The PDK used here is ASAP7 with modified .lib files: the timing, capacitance and power values were changed, while the .lef, .gds and wire RC files are unchanged. All results below are for the modified .lib, and differ from what the original PDK gives.

### src/rtl/thermostat_control_if.sv
// ----------------------------------------------------------------------------
// thermostat_control_if
//   Bundles the sensor, pushbutton and actuator signals of the thermostat.
//
//   Signals:
//     Temperature_8_Bit  8  sensor temperature, 0.5 C per LSB
//     BTN_UP / BTN_DOWN  1  raw asynchronous pushbuttons, active-high
//     Setpoint           8  current setpoint, 0.5 C per LSB
//     Temp_Q             8  last qualified temperature
//     Temp_Valid         1  a qualified temperature exists
//     HEAT / COOL        1  registered actuator enables
//
//   Modports:
//     master : sensor / user-interface side (drives inputs, observes outputs)
//     slave  : thermostat_control
// ----------------------------------------------------------------------------
interface thermostat_control_if;
    logic [7:0] Temperature_8_Bit;
    logic       BTN_UP;
    logic       BTN_DOWN;
    logic [7:0] Setpoint;
    logic [7:0] Temp_Q;
    logic       Temp_Valid;
    logic       HEAT;
    logic       COOL;

    modport master (
        output Temperature_8_Bit, BTN_UP, BTN_DOWN,
        input  Setpoint, Temp_Q, Temp_Valid, HEAT, COOL
    );

    modport slave (
        input  Temperature_8_Bit, BTN_UP, BTN_DOWN,
        output Setpoint, Temp_Q, Temp_Valid, HEAT, COOL
    );
endinterface

### src/rtl/thermostat_control.sv
// ----------------------------------------------------------------------------
// thermostat_control
//   Hysteresis thermostat: qualifies a noisy sensor temperature, debounces
//   setpoint pushbuttons and drives HEAT / COOL through an IDLE / HEATING /
//   COOLING state machine with a minimum dwell time in every state.
//
//   Build option:
//     THERMO_COOL_EN  defined   -> COOLING state and COOL output are built
//                     undefined -> heating only, COOL tied low
//
//   Ports:
//     CLK    in  system clock, rising edge
//     RST_N  in  asynchronous active-low reset
//     bus    thermostat_control_if.slave (temperature, buttons, setpoint,
//            qualified temperature, actuator enables)
// ----------------------------------------------------------------------------
module thermostat_control #(
    parameter logic [7:0]  SP_RESET        = 8'd44,
    parameter logic [7:0]  HYST            = 8'd2,
    parameter logic [7:0]  SP_MIN          = 8'd20,
    parameter logic [7:0]  SP_MAX          = 8'd70,
    parameter logic [15:0] STABLE_CYCLES   = 16'd1000,
    parameter logic [19:0] DEBOUNCE_CYCLES = 20'd500000,
    parameter logic [23:0] MIN_DWELL       = 24'd1000000
) (
    input  logic                  CLK,
    input  logic                  RST_N,
    thermostat_control_if.slave   bus
);

    localparam logic [1:0] IDLE    = 2'd0;
    localparam logic [1:0] HEATING = 2'd1;
`ifdef THERMO_COOL_EN
    localparam logic [1:0] COOLING = 2'd2;
`endif

    // ------------------------------------------------------------------
    // Temperature qualifier: a reading is accepted only after it has been
    // identical to its previous-cycle value STABLE_CYCLES times in a row.
    // ------------------------------------------------------------------
    logic [7:0]  temp_prev;
    logic [7:0]  temp_q;
    logic        temp_valid;
    logic [15:0] stable_cnt;

    // NOTE: sequential state is updated with non-blocking assignments only,
    // so every register samples pre-edge values regardless of block order.
    always_ff @(posedge CLK or negedge RST_N) begin
        if (!RST_N) begin
            temp_prev  <= '0;
            temp_q     <= '0;
            temp_valid <= 1'b0;
            stable_cnt <= '0;
        end else begin
            temp_prev <= bus.Temperature_8_Bit;
            if (bus.Temperature_8_Bit != temp_prev) begin
                stable_cnt <= '0;
            end else if (stable_cnt != STABLE_CYCLES) begin
                // Count saturates so a held reading loads exactly once.
                stable_cnt <= stable_cnt + 16'd1;
                if (stable_cnt == STABLE_CYCLES - 16'd1) begin
                    temp_q     <= bus.Temperature_8_Bit;
                    temp_valid <= 1'b1;
                end
            end
        end
    end

    // ------------------------------------------------------------------
    // Buttons: two-flop synchronizer, then a level debouncer. Index 0 is
    // UP, index 1 is DOWN.
    // ------------------------------------------------------------------
    logic [1:0]  btn_raw;
    logic [1:0]  sync_1;
    logic [1:0]  sync_2;
    logic [1:0]  db_level;
    logic [1:0]  db_level_d;
    logic [1:0]  btn_rise;
    logic [19:0] db_cnt [2];

    assign btn_raw  = {bus.BTN_DOWN, bus.BTN_UP};
    assign btn_rise = db_level & ~db_level_d;

    always_ff @(posedge CLK or negedge RST_N) begin
        if (!RST_N) begin
            sync_1     <= '0;
            sync_2     <= '0;
            db_level   <= '0;
            db_level_d <= '0;
            for (int i = 0; i < 2; i++) begin
                db_cnt[i] <= '0;
            end
        end else begin
            sync_1     <= btn_raw;
            sync_2     <= sync_1;
            db_level_d <= db_level;
            for (int i = 0; i < 2; i++) begin
                if (sync_2[i] == db_level[i]) begin
                    db_cnt[i] <= '0;
                end else if (db_cnt[i] == DEBOUNCE_CYCLES - 20'd1) begin
                    db_level[i] <= sync_2[i];
                    db_cnt[i]   <= '0;
                end else begin
                    db_cnt[i] <= db_cnt[i] + 20'd1;
                end
            end
        end
    end

    // ------------------------------------------------------------------
    // Setpoint: saturating up/down; simultaneous edges cancel.
    // ------------------------------------------------------------------
    logic [7:0] setpoint;

    always_ff @(posedge CLK or negedge RST_N) begin
        if (!RST_N) begin
            setpoint <= SP_RESET;
        end else if (btn_rise[0] && !btn_rise[1] && setpoint < SP_MAX) begin
            setpoint <= setpoint + 8'd1;
        end else if (btn_rise[1] && !btn_rise[0] && setpoint > SP_MIN) begin
            setpoint <= setpoint - 8'd1;
        end
    end

    // ------------------------------------------------------------------
    // Thresholds in 9 bits, clamped to 0..255 instead of wrapping.
    // ------------------------------------------------------------------
    logic [8:0] sp_ext;
    logic [8:0] temp_ext;
    logic [8:0] low_thr;

    assign sp_ext   = {1'b0, setpoint};
    assign temp_ext = {1'b0, temp_q};
    assign low_thr  = (setpoint >= HYST) ? (sp_ext - {1'b0, HYST}) : 9'd0;

`ifdef THERMO_COOL_EN
    logic [8:0] high_sum;
    logic [8:0] high_thr;

    assign high_sum = sp_ext + {1'b0, HYST};
    assign high_thr = (high_sum > 9'd255) ? 9'd255 : high_sum;
`endif

    // ------------------------------------------------------------------
    // Control FSM with dwell counter. HEATING and COOLING only ever exit
    // to IDLE, so a direct heat/cool swap cannot happen.
    // ------------------------------------------------------------------
    logic [1:0]  state;
    logic [1:0]  state_next;
    logic [23:0] dwell_cnt;
    logic        dwell_done;
    logic        heat_q;

    assign dwell_done = (dwell_cnt == MIN_DWELL);

    // NOTE: state_next gets a default before the case so no path leaves it
    // unassigned, which would infer a latch.
    always_comb begin
        state_next = state;
        case (state)
            IDLE: begin
                if (temp_valid && dwell_done) begin
                    if (temp_ext < low_thr) begin
                        state_next = HEATING;
                    end
`ifdef THERMO_COOL_EN
                    else if (temp_ext > high_thr) begin
                        state_next = COOLING;
                    end
`endif
                end
            end
            HEATING: begin
                if (dwell_done && temp_q >= setpoint) begin
                    state_next = IDLE;
                end
            end
`ifdef THERMO_COOL_EN
            COOLING: begin
                if (dwell_done && temp_q <= setpoint) begin
                    state_next = IDLE;
                end
            end
`endif
            default: state_next = IDLE;
        endcase
    end

    // Actuators come from the registered state, so they follow a state
    // change by one cycle; reset clears them asynchronously.
    always_ff @(posedge CLK or negedge RST_N) begin
        if (!RST_N) begin
            state     <= IDLE;
            dwell_cnt <= '0;
            heat_q    <= 1'b0;
        end else begin
            state  <= state_next;
            heat_q <= (state == HEATING);
            if (state_next != state) begin
                dwell_cnt <= '0;
            end else if (!dwell_done) begin
                dwell_cnt <= dwell_cnt + 24'd1;
            end
        end
    end

`ifdef THERMO_COOL_EN
    logic cool_q;

    always_ff @(posedge CLK or negedge RST_N) begin
        if (!RST_N) begin
            cool_q <= 1'b0;
        end else begin
            cool_q <= (state == COOLING);
        end
    end

    assign bus.COOL = cool_q;
`else
    assign bus.COOL = 1'b0;
`endif

    assign bus.HEAT       = heat_q;
    assign bus.Setpoint   = setpoint;
    assign bus.Temp_Q     = temp_q;
    assign bus.Temp_Valid = temp_valid;

endmodule

### src/flat_wrapper.sv
// flat-port wrapper written by rule: the top's interface ports become plain ports
module thermostat_control_flat 
#(
    parameter logic [7:0]  SP_RESET        = 8'd44,
    parameter logic [7:0]  HYST            = 8'd2,
    parameter logic [7:0]  SP_MIN          = 8'd20,
    parameter logic [7:0]  SP_MAX          = 8'd70,
    parameter logic [15:0] STABLE_CYCLES   = 16'd1000,
    parameter logic [19:0] DEBOUNCE_CYCLES = 20'd500000,
    parameter logic [23:0] MIN_DWELL       = 24'd1000000
)
  (CLK, RST_N, bus_Temperature_8_Bit, bus_BTN_UP, bus_BTN_DOWN, bus_Setpoint, bus_Temp_Q, bus_Temp_Valid, bus_HEAT, bus_COOL);
  thermostat_control_if bus_i ();
  input  logic CLK;
  input  logic RST_N;
  input wire logic [$bits(bus_i.Temperature_8_Bit)-1:0] bus_Temperature_8_Bit;
  input wire logic [$bits(bus_i.BTN_UP)-1:0] bus_BTN_UP;
  input wire logic [$bits(bus_i.BTN_DOWN)-1:0] bus_BTN_DOWN;
  output wire logic [$bits(bus_i.Setpoint)-1:0] bus_Setpoint;
  output wire logic [$bits(bus_i.Temp_Q)-1:0] bus_Temp_Q;
  output wire logic [$bits(bus_i.Temp_Valid)-1:0] bus_Temp_Valid;
  output wire logic [$bits(bus_i.HEAT)-1:0] bus_HEAT;
  output wire logic [$bits(bus_i.COOL)-1:0] bus_COOL;
  assign bus_i.Temperature_8_Bit = bus_Temperature_8_Bit;
  assign bus_i.BTN_UP = bus_BTN_UP;
  assign bus_i.BTN_DOWN = bus_BTN_DOWN;
  assign bus_Setpoint = bus_i.Setpoint;
  assign bus_Temp_Q = bus_i.Temp_Q;
  assign bus_Temp_Valid = bus_i.Temp_Valid;
  assign bus_HEAT = bus_i.HEAT;
  assign bus_COOL = bus_i.COOL;
  thermostat_control #(.SP_RESET(SP_RESET), .HYST(HYST), .SP_MIN(SP_MIN), .SP_MAX(SP_MAX), .STABLE_CYCLES(STABLE_CYCLES), .DEBOUNCE_CYCLES(DEBOUNCE_CYCLES), .MIN_DWELL(MIN_DWELL)) u_core (.CLK(CLK), .RST_N(RST_N), .bus(bus_i));
endmodule
### config.mk
export PLATFORM = asap7
export DESIGN_NAME = thermostat_control_flat
export DESIGN_NICKNAME = d
export VERILOG_FILES = /design/src/rtl/thermostat_control_if.sv /design/src/rtl/thermostat_control.sv /design/src/flat_wrapper.sv
export SDC_FILE = /design/constraint.sdc
export NUM_CORES = 1
export LEC_CHECK = 0
export ABC_AREA = 1
export BC_NLDM_LIB_FILES = /design/modified/asap7sc7p5t_AO_RVT_FF_nldm_211120.lib /design/modified/asap7sc7p5t_INVBUF_RVT_FF_nldm_220122.lib /design/modified/asap7sc7p5t_OA_RVT_FF_nldm_211120.lib /design/modified/asap7sc7p5t_SIMPLE_RVT_FF_nldm_211120.lib /design/modified/asap7sc7p5t_SEQ_RVT_FF_nldm_220123.lib
export BUFFER_PORTS_ARGS = -buffer_cell BUFx2_ASAP7_75t_R
export CAP_MARGIN = 5
export CORE_UTILIZATION = 55
export CORNER = BC
export DETAILED_ROUTE_END_ITERATION = 6
export PLACE_DENSITY = 0.78
export SETUP_SLACK_MARGIN = 40.0
export SLEW_MARGIN = 5
export SYNTH_ARGS = -nofsm -noshare
export SYNTH_HDL_FRONTEND = slang
export SYNTH_SLANG_ARGS = --single-unit
### constraint.sdc
# times in ps, capacitances in fF
create_clock -name CLK -period 260 [get_ports CLK]
set_input_delay 26 -clock CLK [delete_from_list [all_inputs] [get_ports CLK]]
set_output_delay 26 -clock CLK [all_outputs]
set_load 0.5 [all_outputs]
### asap7_excerpts/config.mk
# Excerpt of asap7/config.mk
# The design's config.mk overrides what is set with ?=.
export DONT_USE_CELLS          = *x1p*_ASAP7* *xp*_ASAP7*
export DONT_USE_CELLS          += SDF* ICG*
export IO_PLACER_H             ?= M4
export IO_PLACER_V             ?= M5
export PLACE_DENSITY ?= 0.60
export MIN_ROUTING_LAYER       ?= M2
export MIN_CLK_ROUTING_LAYER   ?= M4
export MAX_ROUTING_LAYER       ?= M7
### asap7_excerpts/tech.lef
# Excerpt of asap7/lef/asap7_tech_1x_201209.lef
LAYER M1
  TYPE ROUTING ;
  DIRECTION VERTICAL ;
  PITCH 0.036 ;
  WIDTH 0.018 ;
END M1
LAYER M2
  TYPE ROUTING ;
  DIRECTION HORIZONTAL ;
  WIDTH 0.018 ;
  PITCH 0.045 0.036 ;
END M2
LAYER M3
  TYPE ROUTING ;
  DIRECTION VERTICAL ;
  PITCH 0.036 ;
  WIDTH 0.018 ;
END M3
LAYER M4
  TYPE ROUTING ;
  DIRECTION HORIZONTAL ;
  PITCH 0.048 ;
  WIDTH 0.024 ;
END M4
LAYER M5
  TYPE ROUTING ;
  DIRECTION VERTICAL ;
  PITCH 0.048 ;
  WIDTH 0.024 ;
END M5
LAYER M6
  TYPE ROUTING ;
  DIRECTION HORIZONTAL ;
  PITCH 0.064 ;
  WIDTH 0.032 ;
END M6
LAYER M7
  TYPE ROUTING ;
  DIRECTION VERTICAL ;
  PITCH 0.064 ;
  WIDTH 0.032 ;
  TYPE ROUTING ;
  DIRECTION VERTICAL ;
END M7
# Excerpt of asap7/lef/asap7sc7p5t_28_R_1x_220121a.lef
SITE asap7sc7p5t
  CLASS CORE ;
  SIZE 0.054 BY 0.270 ;
END asap7sc7p5t
### asap7_excerpts/setRC.tcl
# Excerpt of asap7/setRC.tcl
# Resistance in kohm and capacitance in fF, per um of wire. Final timing uses extracted values instead.
set_layer_rc -layer M2 -resistance 4.62311E-02 -capacitance 1.84542E-01
set_layer_rc -layer M3 -resistance 3.63251E-02 -capacitance 1.53955E-01
set_layer_rc -layer M4 -resistance 2.03083E-02 -capacitance 1.89434E-01
set_layer_rc -layer M5 -resistance 1.93005E-02 -capacitance 1.71593E-01
set_layer_rc -layer M6 -resistance 1.18619E-02 -capacitance 1.76146E-01
set_layer_rc -layer M7 -resistance 1.25311E-02 -capacitance 1.47030E-01
set_wire_rc -signal -resistance 3.23151E-02 -capacitance 1.73323E-01
set_wire_rc -clock -resistance 5.13971E-02 -capacitance 1.44549E-01
### asap7_excerpts/modified/cells.lib
/* modified .lib: these are not the original PDK's values */
/* An excerpt, not the whole library; the values are the modified ones that the flow read. It holds,
   for a selection of cell families, the type with the most instances after synthesis of run 1. Some
   cells of the worst setup path after layout of run 1 are included. Some of that path's arcs have
   their delay table, with only the index points near the path's slews and loads. Where several
   tables fit an arc's edges, the slowest sets its delay; tables that set no delay on this path are
   left out. The other tables are samples, cut to their first index points. Units and nominal
   conditions, the same in each file, are given once. Everything else is left out. */
/* /design/modified/asap7sc7p5t_AO_RVT_FF_nldm_211120.lib (modified) */
library (asap7sc7p5t_AO_RVT_FF_nldm_211120) {
  delay_model : table_lookup;
  capacitive_load_unit (1,ff);
  leakage_power_unit : "1pW";
  time_unit : "1ps";
  voltage_unit : "1V";
  nom_voltage : 0.77;
  lu_table_template (delay_template_7x7_x1) {
    variable_1 : input_net_transition;
    variable_2 : total_output_net_capacitance;
  }
  cell (AO21x1_ASAP7_75t_R) {
    area : 0.08748;
    leakage_power () {
      value : 54.9501;
    }
    pin (Y) {
      direction : output;
      function : "(A1 * A2) + (B)";
      max_capacitance : 46.08;
    }
    pin (A1) {
      direction : input;
      capacitance : 0.675809;
    }
    pin (A2) {
      direction : input;
      capacitance : 0.691249;
    }
    pin (B) {
      direction : input;
      capacitance : 0.691565;
    }
  }
  cell (AOI21x1_ASAP7_75t_R) {
    area : 0.11664;
    pin (Y) {
      direction : output;
      function : "(!A1 * !B) + (!A2 * !B)";
      max_capacitance : 23.04;
      timing () {
        related_pin : "A2";
        timing_sense : negative_unate;
        timing_type : combinational;
        cell_rise (delay_template_7x7_x1) {
          index_1 ("5, 10");
          index_2 ("0.72, 1.44, 2.88, 5.76, 11.52");
          values ( \
            "5.07589, 6.32342, 8.8032, 13.7018, 23.4753", \
            "5.87956, 7.14408, 9.62174, 14.518, 24.3345" \
          );
        }
      }
    }
    pin (A1) {
      direction : input;
      capacitance : 1.35137;
    }
    pin (A2) {
      direction : input;
      capacitance : 1.18785;
    }
    pin (B) {
      direction : input;
      capacitance : 1.35337;
    }
  }
}
/* /design/modified/asap7sc7p5t_INVBUF_RVT_FF_nldm_220122.lib (modified) */
library (asap7sc7p5t_INVBUF_RVT_FF_nldm_211120) {
  lu_table_template (delay_template_7x7_x1) {
    variable_1 : input_net_transition;
    variable_2 : total_output_net_capacitance;
  }
  cell (BUFx2_ASAP7_75t_R) {
    area : 0.0729;
    leakage_power () {
      value : 93.9369;
    }
    pin (Y) {
      direction : output;
      function : "A";
      max_capacitance : 92.16;
      timing () {
        related_pin : "A";
        timing_sense : positive_unate;
        timing_type : combinational;
        cell_rise (delay_template_7x7_x1) {
          index_1 ("5, 10, 20");
          index_2 ("1.44, 2.88, 5.76");
          values ( \
            "10.5231, 12.4196, 15.7825", \
            "11.7875, 13.6792, 17.0441", \
            "14.0283, 15.9082, 19.2646" \
          );
        }
      }
    }
    pin (A) {
      direction : input;
      capacitance : 0.611665;
    }
  }
  cell (INVx1_ASAP7_75t_R) {
    area : 0.04374;
    leakage_power () {
      value : 37.1825;
    }
    pin (Y) {
      direction : output;
      function : "!A";
      max_capacitance : 46.08;
      timing () {
        related_pin : "A";
        timing_sense : negative_unate;
        timing_type : combinational;
        cell_fall (delay_template_7x7_x1) {
          index_1 ("10, 20");
          index_2 ("2.88, 5.76");
          values ( \
            "7.84509, 12.4025", \
            "9.90764, 14.6619" \
          );
        }
      }
    }
    pin (A) {
      direction : input;
      capacitance : 0.533298;
    }
  }
}
/* /design/modified/asap7sc7p5t_OA_RVT_FF_nldm_211120.lib (modified) */
library (asap7sc7p5t_OA_RVT_FF_nldm_211120) {
  lu_table_template (delay_template_7x7_x1) {
    variable_1 : input_net_transition;
    variable_2 : total_output_net_capacitance;
  }
  cell (OAI21x1_ASAP7_75t_R) {
    area : 0.11664;
    leakage_power () {
      value : 75.0912;
    }
    pin (Y) {
      direction : output;
      function : "(!A1 * !A2) + (!B)";
      max_capacitance : 46.08;
      timing () {
        related_pin : "A2";
        timing_sense : negative_unate;
        timing_type : combinational;
        cell_rise (delay_template_7x7_x1) {
          index_1 ("5, 10");
          index_2 ("0.72, 1.44");
          values ( \
            "6.93647, 8.64536", \
            "8.00522, 9.73836" \
          );
        }
      }
    }
    pin (A1) {
      direction : input;
      capacitance : 1.11529;
    }
    pin (A2) {
      direction : input;
      capacitance : 0.971028;
    }
    pin (B) {
      direction : input;
      capacitance : 1.241;
    }
  }
}
/* /design/modified/asap7sc7p5t_SIMPLE_RVT_FF_nldm_211120.lib (modified) */
library (asap7sc7p5t_SIMPLE_RVT_FF_nldm_250407) {
  lu_table_template (delay_template_7x7) {
    variable_1 : input_net_transition;
    variable_2 : total_output_net_capacitance;
  }
  power_lut_template (power_template_7x7) {
    variable_1 : input_transition_time;
    variable_2 : total_output_net_capacitance;
  }
  cell (AND3x1_ASAP7_75t_R) {
    area : 0.08748;
    cell_leakage_power : 50.2962;
    leakage_power () {
      value : 50.2962;
    }
    pin (Y) {
      direction : output;
      function : "(A * B * C)";
      max_capacitance : 46.08;
      timing () {
        related_pin : "A";
        timing_sense : positive_unate;
        timing_type : combinational;
        cell_rise (delay_template_7x7) {
          index_1 ("5, 10, 20");
          index_2 ("0.72, 1.44");
          values ( \
            "14.1103, 16.4036", \
            "15.2352, 17.5157", \
            "17.465, 19.7575" \
          );
        }
      }
    }
    pin (A) {
      direction : input;
      capacitance : 0.783986;
    }
    pin (B) {
      direction : input;
      capacitance : 0.734936;
    }
    pin (C) {
      direction : input;
      capacitance : 0.7745;
    }
  }
  cell (FAx1_ASAP7_75t_R) {
    area : 0.20412;
    pin (CON) {
      direction : output;
      function : "(!A * !B) + (!A * !CI) + (!B * !CI)";
      max_capacitance : 46.08;
      timing () {
        related_pin : "CI";
        timing_sense : negative_unate;
        timing_type : combinational;
        when : "(!A * B)";
        cell_rise (delay_template_7x7) {
          index_1 ("10, 20, 40");
          index_2 ("0.72, 1.44, 2.88");
          values ( \
            "9.23812, 11.6607, 16.3885", \
            "11.1488, 13.5605, 18.2932", \
            "14.2833, 17.2159, 22.2302" \
          );
        }
      }
    }
    pin (SN) {
      direction : output;
      function : "(A * B * !CI) + (A * !B * CI) + (!A * B * CI) + (!A * !B * !CI)";
      max_capacitance : 46.08;
    }
    pin (A) {
      direction : input;
      capacitance : 2.34977;
    }
    pin (B) {
      direction : input;
      capacitance : 2.57828;
    }
    pin (CI) {
      direction : input;
      capacitance : 1.89898;
    }
  }
  cell (MAJx2_ASAP7_75t_R) {
    area : 0.13122;
    cell_leakage_power : 103.259;
    leakage_power () {
      value : 103.259;
    }
    pin (Y) {
      direction : output;
      function : "(A * B) + (A * C) + (B * C)";
      max_capacitance : 92.16;
    }
    pin (A) {
      direction : input;
      capacitance : 0.759102;
    }
    pin (B) {
      direction : input;
      capacitance : 1.4383;
    }
    pin (C) {
      direction : input;
      capacitance : 1.23862;
    }
  }
  cell (NAND2x1_ASAP7_75t_R) {
    area : 0.08748;
    cell_leakage_power : 81.0553;
    leakage_power () {
      value : 81.0553;
    }
    pin (Y) {
      direction : output;
      function : "(!A) + (!B)";
      max_capacitance : 46.08;
      internal_power () {
        related_pin : "B";
        rise_power (power_template_7x7) {
          index_1 ("5, 10, 20");
          index_2 ("0.72, 1.44, 2.88");
          values ( \
            "0.202014, 0.220866, 0.238116", \
            "0.184248, 0.200605, 0.21963", \
            "0.177968, 0.187753, 0.20088" \
          );
        }
      }
    }
    pin (A) {
      direction : input;
      capacitance : 1.08977;
    }
    pin (B) {
      direction : input;
      capacitance : 1.09136;
    }
  }
  cell (NAND3x1_ASAP7_75t_R) {
    area : 0.16038;
    pin (Y) {
      direction : output;
      function : "(!A) + (!B) + (!C)";
      max_capacitance : 46.08;
      timing () {
        related_pin : "B";
        timing_sense : negative_unate;
        timing_type : combinational;
        cell_fall (delay_template_7x7) {
          index_1 ("5, 10, 20");
          index_2 ("0.72, 1.44");
          values ( \
            "4.07288, 4.99114", \
            "4.65732, 5.67463", \
            "5.4071, 6.58652" \
          );
        }
      }
    }
    pin (A) {
      direction : input;
      capacitance : 1.43489;
    }
    pin (B) {
      direction : input;
      capacitance : 1.39578;
    }
    pin (C) {
      direction : input;
      capacitance : 1.34674;
    }
  }
  cell (NOR2x1_ASAP7_75t_R) {
    area : 0.08748;
    cell_leakage_power : 51.8364;
    leakage_power () {
      value : 51.8364;
    }
    pin (Y) {
      direction : output;
      function : "(!A * !B)";
      max_capacitance : 46.08;
      internal_power () {
        related_pin : "B";
        rise_power (power_template_7x7) {
          index_1 ("5, 10, 20");
          index_2 ("0.72, 1.44");
          values ( \
            "0.36715, 0.375634", \
            "0.357716, 0.364752", \
            "0.356049, 0.359619" \
          );
        }
      }
    }
    pin (A) {
      direction : input;
      capacitance : 0.947813;
    }
    pin (B) {
      direction : input;
      capacitance : 0.960645;
    }
  }
  cell (NOR3x2_ASAP7_75t_R) {
    area : 0.2916;
    pin (Y) {
      direction : output;
      function : "(!A * !B * !C)";
      max_capacitance : 92.16;
      timing () {
        related_pin : "C";
        timing_sense : negative_unate;
        timing_type : combinational;
        cell_rise (delay_template_7x7) {
          index_1 ("5, 10, 20");
          index_2 ("1.44, 2.88, 5.76, 11.52");
          values ( \
            "5.70184, 6.95853, 9.41331, 14.2676", \
            "6.42118, 7.69344, 10.1581, 15.0181", \
            "7.38643, 8.78285, 11.3802, 16.2607" \
          );
        }
      }
    }
    pin (A) {
      direction : input;
      capacitance : 2.52341;
    }
    pin (B) {
      direction : input;
      capacitance : 2.46683;
    }
    pin (C) {
      direction : input;
      capacitance : 2.28974;
    }
  }
  cell (OR4x1_ASAP7_75t_R) {
    area : 0.10206;
    cell_leakage_power : 73.0704;
    leakage_power () {
      value : 73.0704;
    }
    pin (Y) {
      direction : output;
      function : "(A) + (B) + (C) + (D)";
      max_capacitance : 46.08;
      timing () {
        related_pin : "A";
        timing_sense : positive_unate;
        timing_type : combinational;
        cell_rise (delay_template_7x7) {
          index_1 ("5, 10, 20");
          index_2 ("0.72, 1.44");
          values ( \
            "8.65943, 10.4474", \
            "9.89671, 11.6868", \
            "11.6023, 13.428" \
          );
        }
      }
    }
    pin (A) {
      direction : input;
      capacitance : 0.683207;
    }
    pin (B) {
      direction : input;
      capacitance : 0.638191;
    }
    pin (C) {
      direction : input;
      capacitance : 0.636827;
    }
    pin (D) {
      direction : input;
      capacitance : 0.655661;
    }
  }
  cell (TIEHIx1_ASAP7_75t_R) {
    area : 0.04374;
    cell_leakage_power : 0.631338;
    leakage_power () {
      value : 0.631338;
    }
    pin (H) {
      direction : output;
      function : "1";
    }
  }
  cell (XOR2x2_ASAP7_75t_R) {
    area : 0.16038;
    cell_leakage_power : 134.062;
    leakage_power () {
      value : 134.062;
    }
    pin (Y) {
      direction : output;
      function : "(A * !B) + (!A * B)";
      max_capacitance : 92.16;
      timing () {
        related_pin : "A";
        timing_sense : non_unate;
        timing_type : combinational;
        cell_rise (delay_template_7x7) {
          index_1 ("5, 10, 20");
          index_2 ("1.44, 2.88, 5.76");
          values ( \
            "22.7668, 25.3148, 29.6522", \
            "24.2129, 26.765, 31.1016", \
            "26.7281, 29.2823, 33.6216" \
          );
        }
      }
    }
    pin (A) {
      direction : input;
      capacitance : 0.896243;
    }
    pin (B) {
      direction : input;
      capacitance : 0.973566;
    }
  }
}
/* /design/modified/asap7sc7p5t_SEQ_RVT_FF_nldm_220123.lib (modified) */
library (asap7sc7p5t_SEQ_RVT_FF_nldm_220123) {
  lu_table_template (delay_template_7x7) {
    variable_1 : input_net_transition;
    variable_2 : total_output_net_capacitance;
  }
  power_lut_template (passive_power_template_7x1) {
    variable_1 : input_transition_time;
  }
  cell (DFFASRHQNx1_ASAP7_75t_R) {
    area : 0.37908;
    leakage_power () {
      value : 110.589;
    }
    pin (QN) {
      direction : output;
      function : "IQN";
      max_capacitance : 46.08;
      timing () {
        related_pin : "CLK";
        timing_sense : non_unate;
        timing_type : rising_edge;
        cell_fall (delay_template_7x7) {
          index_1 ("5, 10");
          index_2 ("5.76, 11.52");
          values ( \
            "55.826, 71.2064", \
            "57.3457, 72.7255" \
          );
        }
      }
    }
    pin (CLK) {
      direction : input;
      capacitance : 0.447805;
      internal_power () {
        when : "(!D * !RESETN * !SETN * !QN)";
        rise_power (passive_power_template_7x1) {
          index_1 ("5, 10");
          values ( \
            "0.304395, 0.299991" \
          );
        }
      }
    }
    pin (D) {
      direction : input;
      capacitance : 0.554852;
    }
    pin (RESETN) {
      direction : input;
      capacitance : 0.714589;
    }
    pin (SETN) {
      direction : input;
      capacitance : 1.03637;
    }
    ff (IQN,IQNN) {
      clear : "!SETN";
      clocked_on : "CLK";
      next_state : "!D";
      preset : "!RESETN";
    }
  }
}
(results with the modified .lib)
======== The excerpt's cells in the synthesized netlist of run 1 ========
cells by type
  cell              number  total area (sq um)
  DFFASRHQNx1       115     43.594
  INVx1             115     5.030
  NOR2x1            106     9.273
  NAND2x1           89      7.786
  AND3x1            42      3.674
  AO21x1            37      3.237
  AOI21x1           33      3.849
  XOR2x2            21      3.368
  OAI21x1           11      1.283
  NAND3x1           10      1.604
  OR4x1             6       0.612
  BUFx2             5       0.364
  MAJx2             2       0.262
  NOR3x2            1       0.292
  FAx1              1       0.204
  TIEHIx1           1       0.044
  other types (25)  101     12.714
  total             696     97.190

======== Cell delays on the worst setup path of the routed design of run 1 ========
With extracted wires. A load is pins plus wire; the timer also models wire resistance, so a delay can differ from the table's value at that load.
launch
  kind .................................... reg2reg
  clock arrival at the launching flip-flop .. 49.9 ps
arcs
  cell         pins     edges       wire delay to the input (ps)  slew at the input (ps)  load (fF)  arc delay (ps)  arrival at the output (ps)
  DFFASRHQNx1  CLK->QN  rise->fall  0.0                           8.5                     8.96       65.2            115.1
  NAND2x2      A->Y     fall->rise  0.6                           57.8                    2.03       12.9            128.5
  NOR2x2       B->Y     rise->fall  0.2                           13.5                    2.88       6.3             135.0
  AOI21x1      A2->Y    fall->rise  0.2                           7.7                     8.81       19.1            154.3
  NOR2x2       B->Y     rise->fall  0.3                           39.0                    19.40      23.3            177.9
  FAx1         CI->CON  fall->rise  2.4                           39.1                    0.57       13.5            193.9
  INVx1        A->Y     rise->fall  0.0                           19.0                    3.66       10.9            204.8
  NOR3x2       C->Y     fall->rise  0.2                           15.4                    4.23       9.3             214.4
  NAND3x1      B->Y     rise->fall  0.4                           13.5                    1.25       5.7             220.4
  AOI21x1      A2->Y    fall->rise  0.1                           7.0                     1.29       6.4             226.9
  NOR2x1       B->Y     rise->fall  0.1                           10.0                    1.05       5.1             232.1
  OAI21x1      A2->Y    fall->rise  0.1                           6.2                     0.78       7.3             239.5
at the end point
  arrival time ............................ 239.6 ps
  data required time ...................... 294.2 ps
  path slack .............................. 54.5 ps

(results with the modified .lib)
==> flow_metrics.tcl, run 1 <==
set metrics [dict create \
    path_clk_slew_ps 9 \
    grt_max_degree 46 \
    min_period_ps 205.5 \
    wl_um 1558 \
    cap_violations 0 \
    die_h_um 15.29 \
    synth_top_area_share_pct 44.85 \
    design.die.area_um2 233.9 \
    synth.avg_cell_area_um2 0.1396 \
    insertedDiodeCount 0 \
    cp-start-kind "flop" \
    status "finished, final reports clean" \
    globalRouteOverflowTotal 0 \
    fin_worst_skew_ps 3.496 \
    yosys-top-cells-area "DFFASRHQNx1 (45%), NOR2x1 (9.5%), NAND2x1 (8.0%)" \
    htreeDepth 4 \
    cp.arrival_ps 240 \
    synth_cell_types 41 \
    gp_congestion 0.5541 \
    p_per_area_nw_per_um2 9382 \
    reg2reg_from "u_core.bus.Setpoint[4]" \
    final_cell_mix "INVx1 (117), DFFASRHQNx1 (115), TIEHIx1 (115), NOR2x1 (106), NAND2x1 (89)" \
    routed-wl-m3_um 820 \
    crit_path_end_kind "flop" \
    relSlewSlack_pct 60.49 \
    setup_tns_ps 0 \
    drt_iter0_markers 128 \
    drive_above_1_share_pct 20.02 \
    antenna_left 0 \
    syn_inst 696 \
    fin_total_pwr_mw 1.068 \
    route.detailed.drc 0 \
    worstSkewPairLatency_ps 51 \
    portBuffers 29 \
    crit_family "flip-flops" \
    crit_chain "NAND2x2 -> NOR2x2 -> AOI21x1 -> NOR2x2 -> FAx1 -> INVx1 -> NOR3x2 -> NAND3x1 -> AOI21x1 -> NOR2x1 -> OAI21x1" \
    crit_slowest_cell "DFFASRHQNx1" \
    yosys_most_used_dff "DFFASRHQNx1" \
    cts_tree "done" \
    rrSetupSlack_ps 55 \
    io_pins 31 \
    hpwl_um 1143 \
    worst-r2r-cell-count 11 \
    cts_buffer_depth 2 \
    rows 48 \
    synth.ff_latch_count 115 \
    ys_seq_area_share_pct 44.85 \
    coreArea_um2 171.5 \
    cp_num_buf_inv 1 \
    dr_wl_m4_um 111 \
    setup_viol 0 \
    final_common_cell "INVx1" \
    fmax_mhz 4867 \
    area_growth_pct 17.13 \
    netlist_area_um2 97.19 \
    synth_warnings 1 \
    crit_required_ps 294 \
    yosys.area.top_type "DFFASRHQNx1" \
    rsz0062_at_grt "false" \
    die_x_um 15.29 \
    worstPathMaxFanout 14 \
    grt_usage_pct 8.786 \
    root_buffer "BUFx4" \
    m2_length_um 596 \
    irDropWorstVdd_mv 3.980 \
    timing.final.crit_share_pct 79.02 \
    static-leakage-power_nw 49.25 \
    async_flop_share_pct 100.0 \
    finish.net_count 899 \
    route.vias.total 6244 \
    start_util_pct 56.68 \
    drv_slew 0 \
    numClockSinks 115 \
    cts_resized 0 \
    holdCritPathClass "in -> async" \
    wire_per_inst_um 1.566 \
    final_hold_viol_count 0 \
    r2r_end "u_core.bus.Setpoint[6]" \
    slowest_delay_ps 65 \
    cts_buffers 17 \
    vias_per_cell 6.275 \
    first_pass_iters 4 \
    grt_pass1_wl_um 2692 \
    criticalPathCategory "reg -> reg" \
    grt_pass1_vias 5994 \
    tightest_slew_ps 126.4 \
]
## worst register-to-register path, stage delays in order (launching register included)
cell         delay (ps)
DFFASRHQNx1          65
NAND2x2              14
NOR2x2                6
AOI21x1              19
NOR2x2               24
FAx1                 16
INVx1                11
NOR3x2               10
NAND3x1               6
AOI21x1               6
NOR2x1                5
OAI21x1               7
## metrics by stage
stage	worst slack (ps)	utilization (%)	instance area, um^2	hold slack, ps	instances
2_1_floorplan	65.57	-	102.2	0.4662	810
3_3_place_gp	63.92	61.82	106.0	25.10	930
3_5_place_dp	60.01	61.82	106.0	25.23	930
4_1_cts	57.04	66.31	113.7	0.06654	993
5_1_grt	49.70	66.39	113.8	2.004	995
6_report	54.55	66.39	113.8	1.674	995
## synth_stat cells, drive strengths merged (10+ instances only)
master / count
AND3: 42
NAND2: 93
INV: 124
NOR3: 12
BUF: 13
AND4: 13
OAI21: 11
DFFASRHQN: 115
NAND3: 10
NOR2: 115
AND2: 12
AOI21: 33
OA21: 10
XOR2: 23
AO21: 38
## what timing repair did
| action | in CTS | in global routing |
|---|---|---|
| hold buffers | 31 | 2 |
| setup buffers | 0 | 0 |
| hold endpoints to repair | 57 | 2 |
| endpoints found under the setup margin | 0 | 0 |
## metal layers
layer	vias up	global-route usage (%)	share of wire, %
M6	0	0	0
M1	2437	-	-
M7	-	0	0
M4	37	2.292	7.1
M5	0	2.295	1.9
M3	268	17.95	53
M2	3502	20.54	38
## registers in the layout (all words and copies together), names as in the netlist, 8 cells and up
name and flops:
u_core.temp_prev 8, u_core.stable_cnt 16, u_core.db_cnt 40, u_core.bus.Setpoint 8, u_core.bus.Temp_Q 8, u_core.dwell_cnt 24
## area by class of cell
| cell class | count | area, um^2 |
|---|---|---|
| fill | 856 | 57.62 |
| multi-input combinational | 442 | 46.04 |
| sequential | 115 | 43.59 |
| inverter | 124 | 5.672 |
| timing repair buffer | 70 | 5.220 |
| clock buffer | 27 | 5.088 |
| tie | 116 | 5.074 |
| tap | 96 | 2.799 |
| clock inverter | 5 | 0.3499 |
## worst max path at each step
stage                                 from                endpoint  slack (ps)  cells past startpoint
floorplan           u_core.bus.Setpoint[1]  u_core.bus.Setpoint[4]          66                     13
global placement    u_core.bus.Setpoint[4]  u_core.bus.Setpoint[6]          64                     11
detailed placement  u_core.bus.Setpoint[4]  u_core.bus.Setpoint[4]          60                     10
CTS                 u_core.bus.Setpoint[4]  u_core.bus.Setpoint[6]          57                     11
global route        u_core.bus.Setpoint[4]  u_core.bus.Setpoint[6]          50                     11
finish              u_core.bus.Setpoint[4]  u_core.bus.Setpoint[6]          55                     11
## kinds of logic after synthesis
kind of cell / Yosys count / share of synthesized area, %
AO/OA/AOI/OAI: 101 / 11.12
XOR/XNOR: 32 / 5.326
adder cells (fa/ha/maj): 3 / 0.4800
buffers and inverters: 137 / 7.681
flip-flops: 115 / 44.85
other: 2 / 0.09001
AND/OR/NAND/NOR: 306 / 30.45
## power breakdown
group | internal [mW] | switching (mW)
logic | 0.0175 | 0.0439
clock network | 0.369 | 0.271
registers | 0.362 | 0.00410
total | 0.749 | 0.319
No activity file was read; power rests on OpenSTA's default activity.
==> inputs of run 2 (changes only) <==
--- a/config.mk
+++ b/config.mk
@@ -5,14 +5,14 @@
 export SDC_FILE = /design/constraint.sdc
 export NUM_CORES = 1
 export LEC_CHECK = 0
-export ABC_AREA = 1
+export ABC_AREA = 0
 export BC_NLDM_LIB_FILES = /design/modified/asap7sc7p5t_AO_RVT_FF_nldm_211120.lib /design/modified/asap7sc7p5t_INVBUF_RVT_FF_nldm_220122.lib /design/modified/asap7sc7p5t_OA_RVT_FF_nldm_211120.lib /design/modified/asap7sc7p5t_SIMPLE_RVT_FF_nldm_211120.lib /design/modified/asap7sc7p5t_SEQ_RVT_FF_nldm_220123.lib
 export BUFFER_PORTS_ARGS = -buffer_cell BUFx2_ASAP7_75t_R
 export CAP_MARGIN = 5
 export CORE_UTILIZATION = 55
 export CORNER = BC
 export DETAILED_ROUTE_END_ITERATION = 6
-export PLACE_DENSITY = 0.78
+export PLACE_DENSITY = 0.81
 export SETUP_SLACK_MARGIN = 40.0
 export SLEW_MARGIN = 5
 export SYNTH_ARGS = -nofsm -noshare
==> constraint.sdc (replaced) <==
# times in ps, capacitances in fF
create_clock -name CLK -period 170 [get_ports CLK]
set_input_delay 17 -clock CLK [delete_from_list [all_inputs] [get_ports CLK]]
set_output_delay 17 -clock CLK [all_outputs]
set_load 0.5 [all_outputs]
(results with the modified .lib)
==> run 2 against run 1 <==
Effect of this change:
- the flow now finishes with violations (setup timing)
- flip-flop and latch count stayed put
- area after synthesis is 10% lower
- via count is 26% higher
- worst setup slack worse by 120 ps
- fmax is 13% lower
- hold slack worse by 0.61 ps
- wire length is 70% higher
- clock-buffer cell count is 3 lower
- critical path depth is 4 lower
- clock skew is 1.3 ps higher
- highest routed layer unchanged
==> flow_metrics.tcl, run 2 <==
set metrics [dict create \
    synth_warnings 1 \
    finish.utilization_pct 85.39 \
    crit_required_ps 205 \
    route.vias.total 7844 \
    drv_slew 0 \
    timing.final.crit_share_pct 138.3 \
    rows 46 \
    yosys.area.top_type "DFFASRHQNx1" \
    grt_max_degree 66 \
    fin_ws_ps -65.05 \
    dp_cells 930 \
    cp-start-kind "flop" \
    tightest_slew_ps 92.09 \
    root_buffer "BUFx4" \
    clock_power_share_pct 57.9 \
    wl_um 2651 \
    grt_usage_pct 13.24 \
    drive_above_1_share_pct 50.19 \
    yosys-top-cells-area "DFFASRHQNx1 (50%), NAND2x1 (6.8%), AND3x1 (5.8%)" \
    yosys_most_used_dff "DFFASRHQNx1" \
    synth_cell_types 42 \
    hpwl_um 1201 \
    p_per_area_nw_per_um2 12730 \
    p_int_mw 1.161 \
    use_m2_pct 25.96 \
    irDropWorstVdd_mv 5.390 \
    instances_no_fill 1118 \
    worstSkewPairLatency_ps 53 \
    finish.net_count 1027 \
    fin_area_um2 132.9 \
    final_common_cell "BUFx3" \
    setup_viol 65 \
    static-leakage-power_nw 98.81 \
    first_pass_iters 4 \
    cts_buffer_depth 2 \
    m4_usage_pct 3.627 \
    globalRouteOverflowTotal 0 \
    status "complete, but fails checks" \
    numClockSinks 115 \
    cts_buffers 17 \
    busiest_layer "M3" \
    drt_iter0_markers 229 \
    ys_seq_area_share_pct 49.89 \
    htreeDepth 4 \
    async_flop_share_pct 100.0 \
    netSwitchingPower_mw 0.5292 \
    io_pins 31 \
    placed_area_um2 109.7 \
    p_seq_share_pct 34.4 \
    portBuffers 29 \
    wire_per_inst_um 2.371 \
    insertedDiodeCount 0 \
    final_cell_mix "BUFx3 (210), DFFASRHQNx1 (115), TIEHIx1 (115), NAND2x1 (64), BUFx6f (60)" \
    netlist_area_um2 87.38 \
    route.detailed.drc 0 \
    synth.avg_cell_area_um2 0.1538 \
    worstPathMaxFanout 3 \
    grt_pass1_wl_um 3571 \
    syn_inst 568 \
    antenna_left 0 \
    cap_violations 0 \
    criticalPathCategory "reg -> reg" \
    die_x_um 14.60 \
    coreArea_um2 155.6 \
    sw_frac_of_total_pct 31.30 \
    synth_commonest_cells "DFFASRHQNx1 (115), NAND2x1 (68), AND3x1 (58)" \
    synth_top_area_share_pct 49.89 \
    largest_reg_flops 40 \
    synth.ff_latch_count 115 \
    fin_worst_skew_ps 4.761 \
    cts_tree "done" \
    m2_length_um 713 \
    setup_tns_ps -1837 \
    relSlewSlack_pct 71.22 \
    largestRegisters "u_core.db_cnt (40), u_core.dwell_cnt (24), u_core.stable_cnt (16)" \
    m3_usage_pct 30.73 \
    holdCritPathClass "in -> reg" \
    synth.most_common_cell "DFFASRHQNx1" \
    grt_pass1_vias 7200 \
    max_flop_register "u_core.db_cnt" \
    path_clk_slew_ps 9 \
    start_util_pct 56.16 \
    die_h_um 14.60 \
    gp_congestion 0.5821 \
    routed-wl-m3_um 1520 \
    rsz0062_at_grt "true" \
    cp.arrival_ps 270 \
    final_hold_viol_count 0 \
    design.die.area_um2 213.3 \
    dr_wl_m4_um 318 \
    p_comb_share_pct 7.8 \
    crit_path_end_kind "flop" \
    min_period_ps 235.1 \
    violations "setup timing" \
    area_growth_pct 52.06 \
    vias_per_cell 7.016 \
    fmax_mhz 4254 \
]
-- run 2: cell types whose count changed after synthesis, moves of 16 or more --
| cell | before | now |
|---|---|---|
| NOR2x1 | 106 | 9 |
| INVx1 | 115 | 50 |
| AOI21x1 | 33 | 4 |
| OR3x1 | 0 | 29 |
| OR2x2 | 1 | 24 |
| AO21x1 | 37 | 15 |
| NAND2x1 | 89 | 68 |
| AND3x1 | 42 | 58 |
-- run 2: power groups by stage --
stage,registers [mW],clock network (mW),logic [mW]
floorplan,0.593,0,0.0491
global placement,0.590,0,0.0890
detailed placement,0.591,0,0.0906
CTS,0.581,0.956,0.119
global route,0.581,1.00,0.137
finish,0.581,0.978,0.131
-- run 2: area by class of cell --
class / instances / area, um^2
Sequential cell: 115 / 43.59
Multi-Input combinational cell: 385 / 41.55
Timing Repair Buffer: 329 / 31.99
Fill cell: 475 / 22.73
Tie cell: 116 / 5.074
Clock buffer: 24 / 4.709
Inverter: 50 / 2.697
Tap cell: 92 / 2.683
Clock inverter: 7 / 0.5686
-- run 2: worst max-delay path: stages, from the launching register on --
cell and delay, ps:
DFFASRHQNx1 44, OR4x1 28, OR5x2 36, OR4x2 27, OR3x2 22, OR3x1 20
XOR2x2 24, AND3x2 17
-- run 2: path summary, 6_finish.rpt --
| kind | endpoint | cells after the start | start | slack [ps] |
|---|---|---|---|---|
| max | u_core.dwell_cnt[19] | 7 | u_core.dwell_cnt[6] | -65 |
| max in group asynchronous | u_core.db_cnt[8] | 5 | RST_N | 126 |
| max reg2reg | u_core.dwell_cnt[19] | 7 | u_core.dwell_cnt[6] | -65 |
| min reg2reg | u_core.sync_2[0] | 1 | u_core.sync_1[0] | 27 |
| min | u_core.sync_1[1] | 5 | bus_BTN_DOWN | 1 |
| min in group asynchronous | u_core.bus.Setpoint[6] | 5 | RST_N | 4 |
-- run 2: per-layer routing --
metal / up-vias / part of all wire [%]
M7: - / 0
M6: 0 / 0
M5: 0 / 3.7
M4: 94 / 12
M3: 763 / 57
M2: 4254 / 27
M1: 2733 / -
-- run 2: what timing repair did --
item,4_1_cts,5_1_grt
gates cloned,3,2
setup endpoints to repair,109,115
setup buffers,78,32
endpoints found under the hold margin,107,0
pin swaps,97,54
gates resized for setup,101,44
hold buffers,42,0
-- run 2: logic make-up (layout without fill, tap and decap cells) --
| kind of cell | Yosys count | in the layout | synth area share [%] |
|---|---|---|---|
| compound gates | 75 | 75 | 9.962 |
| xor+xnor | 39 | 39 | 7.158 |
| fa+ha+maj | 3 | 3 | 0.5340 |
| buf+inv | 67 | 410 | 3.921 |
| flops | 115 | 115 | 49.89 |
| other cells | 2 | 116 | 0.1001 |
| simple gates | 267 | 268 | 28.43 |
-- run 2: through the flow --
step           total power [mW]  setup slack [ps]  hold slack (ps)
5_1_grt                   1.721            -68.65           0.5774
2_1_floorplan            0.6423            -94.68           -8.534
6_report                  1.691            -65.05            1.061
4_1_cts                   1.656            -60.93            1.173
3_5_place_dp             0.6812            -61.50            16.19
3_3_place_gp             0.6793            -59.07            16.12
==> inputs of run 3 (changes only) <==
--- a/config.mk
+++ b/config.mk
@@ -12,7 +12,7 @@
 export CORE_UTILIZATION = 55
 export CORNER = BC
 export DETAILED_ROUTE_END_ITERATION = 6
-export PLACE_DENSITY = 0.81
+export PLACE_DENSITY = 0.89
 export SETUP_SLACK_MARGIN = 40.0
 export SLEW_MARGIN = 5
 export SYNTH_ARGS = -nofsm -noshare
(results with the modified .lib)
==> run 3 against run 2 <==
Effect of this change:
- the run still ends with setup timing unresolved
- largest power group unchanged
- final cell count increased by 0.89%
- critical path depth is the same
- global-route usage increased by 1.9 points
- register-to-register slack worse by 2 ps
- power rose by 1.6%
- sequential share of layout area decreased by 0.22 points
- clock power about the same
- sequential power about the same
==> flow_metrics.tcl, run 3 (synthesis results as in run 2) <==
set metrics [dict create \
    coreArea_um2 155.6 \
    cts_tree "done" \
    grt_pass1_vias 7360 \
    hpwl_um 1272 \
    grt_pass1_wl_um 4011 \
    crit_required_ps 206 \
    irDropWorstVdd_mv 5.427 \
    design.die.area_um2 213.3 \
    fin_ws_ps -67.39 \
    root_buffer "BUFx4" \
    portBuffers 29 \
    p_per_area_nw_per_um2 12840 \
    status "complete, but fails checks" \
    htreeDepth 4 \
    gp_congestion 0.5768 \
    timing.final.crit_share_pct 139.6 \
    cp-start-kind "flop" \
    max_flop_register "u_core.db_cnt" \
    worstPathMaxFanout 2 \
    route.vias.total 8437 \
    routed-wl-m3_um 1613 \
    fill_cells 442 \
    largestRegisters "u_core.db_cnt (40), u_core.dwell_cnt (24), u_core.stable_cnt (16)" \
    numClockSinks 115 \
    first_pass_iters 4 \
    wl_um 2962 \
    cap_violations 0 \
    final_cell_mix "BUFx3 (217), DFFASRHQNx1 (115), TIEHIx1 (115), BUFx6f (66), NAND2x1 (63)" \
    grt_max_degree 37 \
    top_layer_used "M7" \
    cp.arrival_ps 274 \
    area_growth_pct 53.10 \
    relSlewSlack_pct 77.71 \
    fin_total_pwr_mw 1.717 \
    grt_usage_pct 15.13 \
    area.sequential_um2 43.59 \
    globalRouteOverflowTotal 0 \
    fin_worst_skew_ps 4.130 \
    drv_slew 0 \
    cts_buffer_depth 2 \
    largest_reg_flops 40 \
    criticalPathCategory "reg -> reg" \
    final_hold_viol_count 0 \
    cts_buffers 17 \
    static-leakage-power_nw 100.7 \
    io_pins 31 \
    holdWs_ps 0.9914 \
    insertedDiodeCount 0 \
    route.detailed.drc 0 \
    fmax_mhz 4213 \
    final_common_cell "BUFx3" \
    dr_wl_m4_um 443 \
    rows 46 \
    violations "setup timing" \
    worstSkewPairLatency_ps 52 \
    wire_per_inst_um 2.626 \
    start_util_pct 56.16 \
    antenna_left 0 \
    holdCritPathClass "in -> reg" \
    drive_above_1_share_pct 50.39 \
    finish.utilization_pct 85.97 \
    min_period_ps 237.4 \
    rsz0062_at_grt "true" \
    finish.net_count 1036 \
    crit_path_end_kind "flop" \
    die_x_um 14.60 \
    drt_iter0_markers 224 \
    die_h_um 14.60 \
    fin_area_um2 133.8 \
    placed_area_um2 109.5 \
    multi_input_area_um2 41.54 \
    m2_length_um 778 \
    path_clk_slew_ps 9 \
    setup_viol 77 \
    vias_per_cell 7.480 \
    tightest_slew_ps 71.34 \
]
-- run 3: cell types whose count changed in the layout (fill, tap and decap cells not counted), sizes merged --
cell / previous run / this run
INV: 57 / 58
BUF: 353 / 362
-- run 3: worst paths after layout --
path	startpoint	end	slack, ps	cells after the start
worst max-delay path	u_core.dwell_cnt[4]	u_core.dwell_cnt[19]	-67	7
worst min-delay path	bus_BTN_UP	u_core.sync_1[0]	1	5
worst max register to register	u_core.dwell_cnt[4]	u_core.dwell_cnt[19]	-67	7
worst min register to register	u_core.sync_1[1]	u_core.sync_2[1]	28	1
max in group asynchronous	RST_N	u_core.db_cnt[33]	128	5
min in group asynchronous	RST_N	u_core.bus.Setpoint[2]	9	5
-- run 3: critical path: stages (launching register included) --
cell and delay, ps:
DFFASRHQNx1 44, OR4x1 28, OR5x2 35, OR4x2 29
OR3x2 22, OR3x1 21, XOR2x2 25, AND3x2 17
-- run 3: what timing repair did --
| action | in CTS | in global routing |
|---|---|---|
| pin swaps | 95 | 60 |
| gates resized for setup | 119 | 32 |
| gates cloned | 4 | 1 |
| hold buffers | 41 | 1 |
| endpoints found under the hold margin | 48 | 1 |
| setup buffers | 80 | 39 |
| setup endpoints to repair | 110 | 115 |
-- run 3: layer usage --
metal,track usage (%),vias up
M1,-,2752
M4,4.188,122
M7,0,-
M2,30.76,4488
M3,34.61,1069
M6,0,2
M5,3.566,4
-- run 3: final cells by class --
type,instances,share of cell area [%]
clock inverter,8,0.3924
tie,116,3.793
clock buffer,24,3.608
timing repair buffer,338,24.56
sequential,115,32.59
tap,92,2.005
multi-input combinational,385,31.05
inverter,50,2.005
-- run 3: per-stage QoR --
stage	std cells	setup WS, ps	setup TNS [ps]
final	1128	-67.39	-1847
after global routing	1128	-68.48	-1954
after floorplan	682	-94.68	-1729
after CTS	1087	-61.34	-1358
after detailed placement	930	-61.57	-1102
after global placement	930	-59.00	-1001
-- run 3: power by group --
part | internal, mW | leakage, nW | switching (mW)
clock network | 0.550 | 5.32 | 0.452
logic | 0.0466 | 88.4 | 0.0879
registers | 0.575 | 7.01 | 0.00598
total | 1.17 | 101 | 0.545
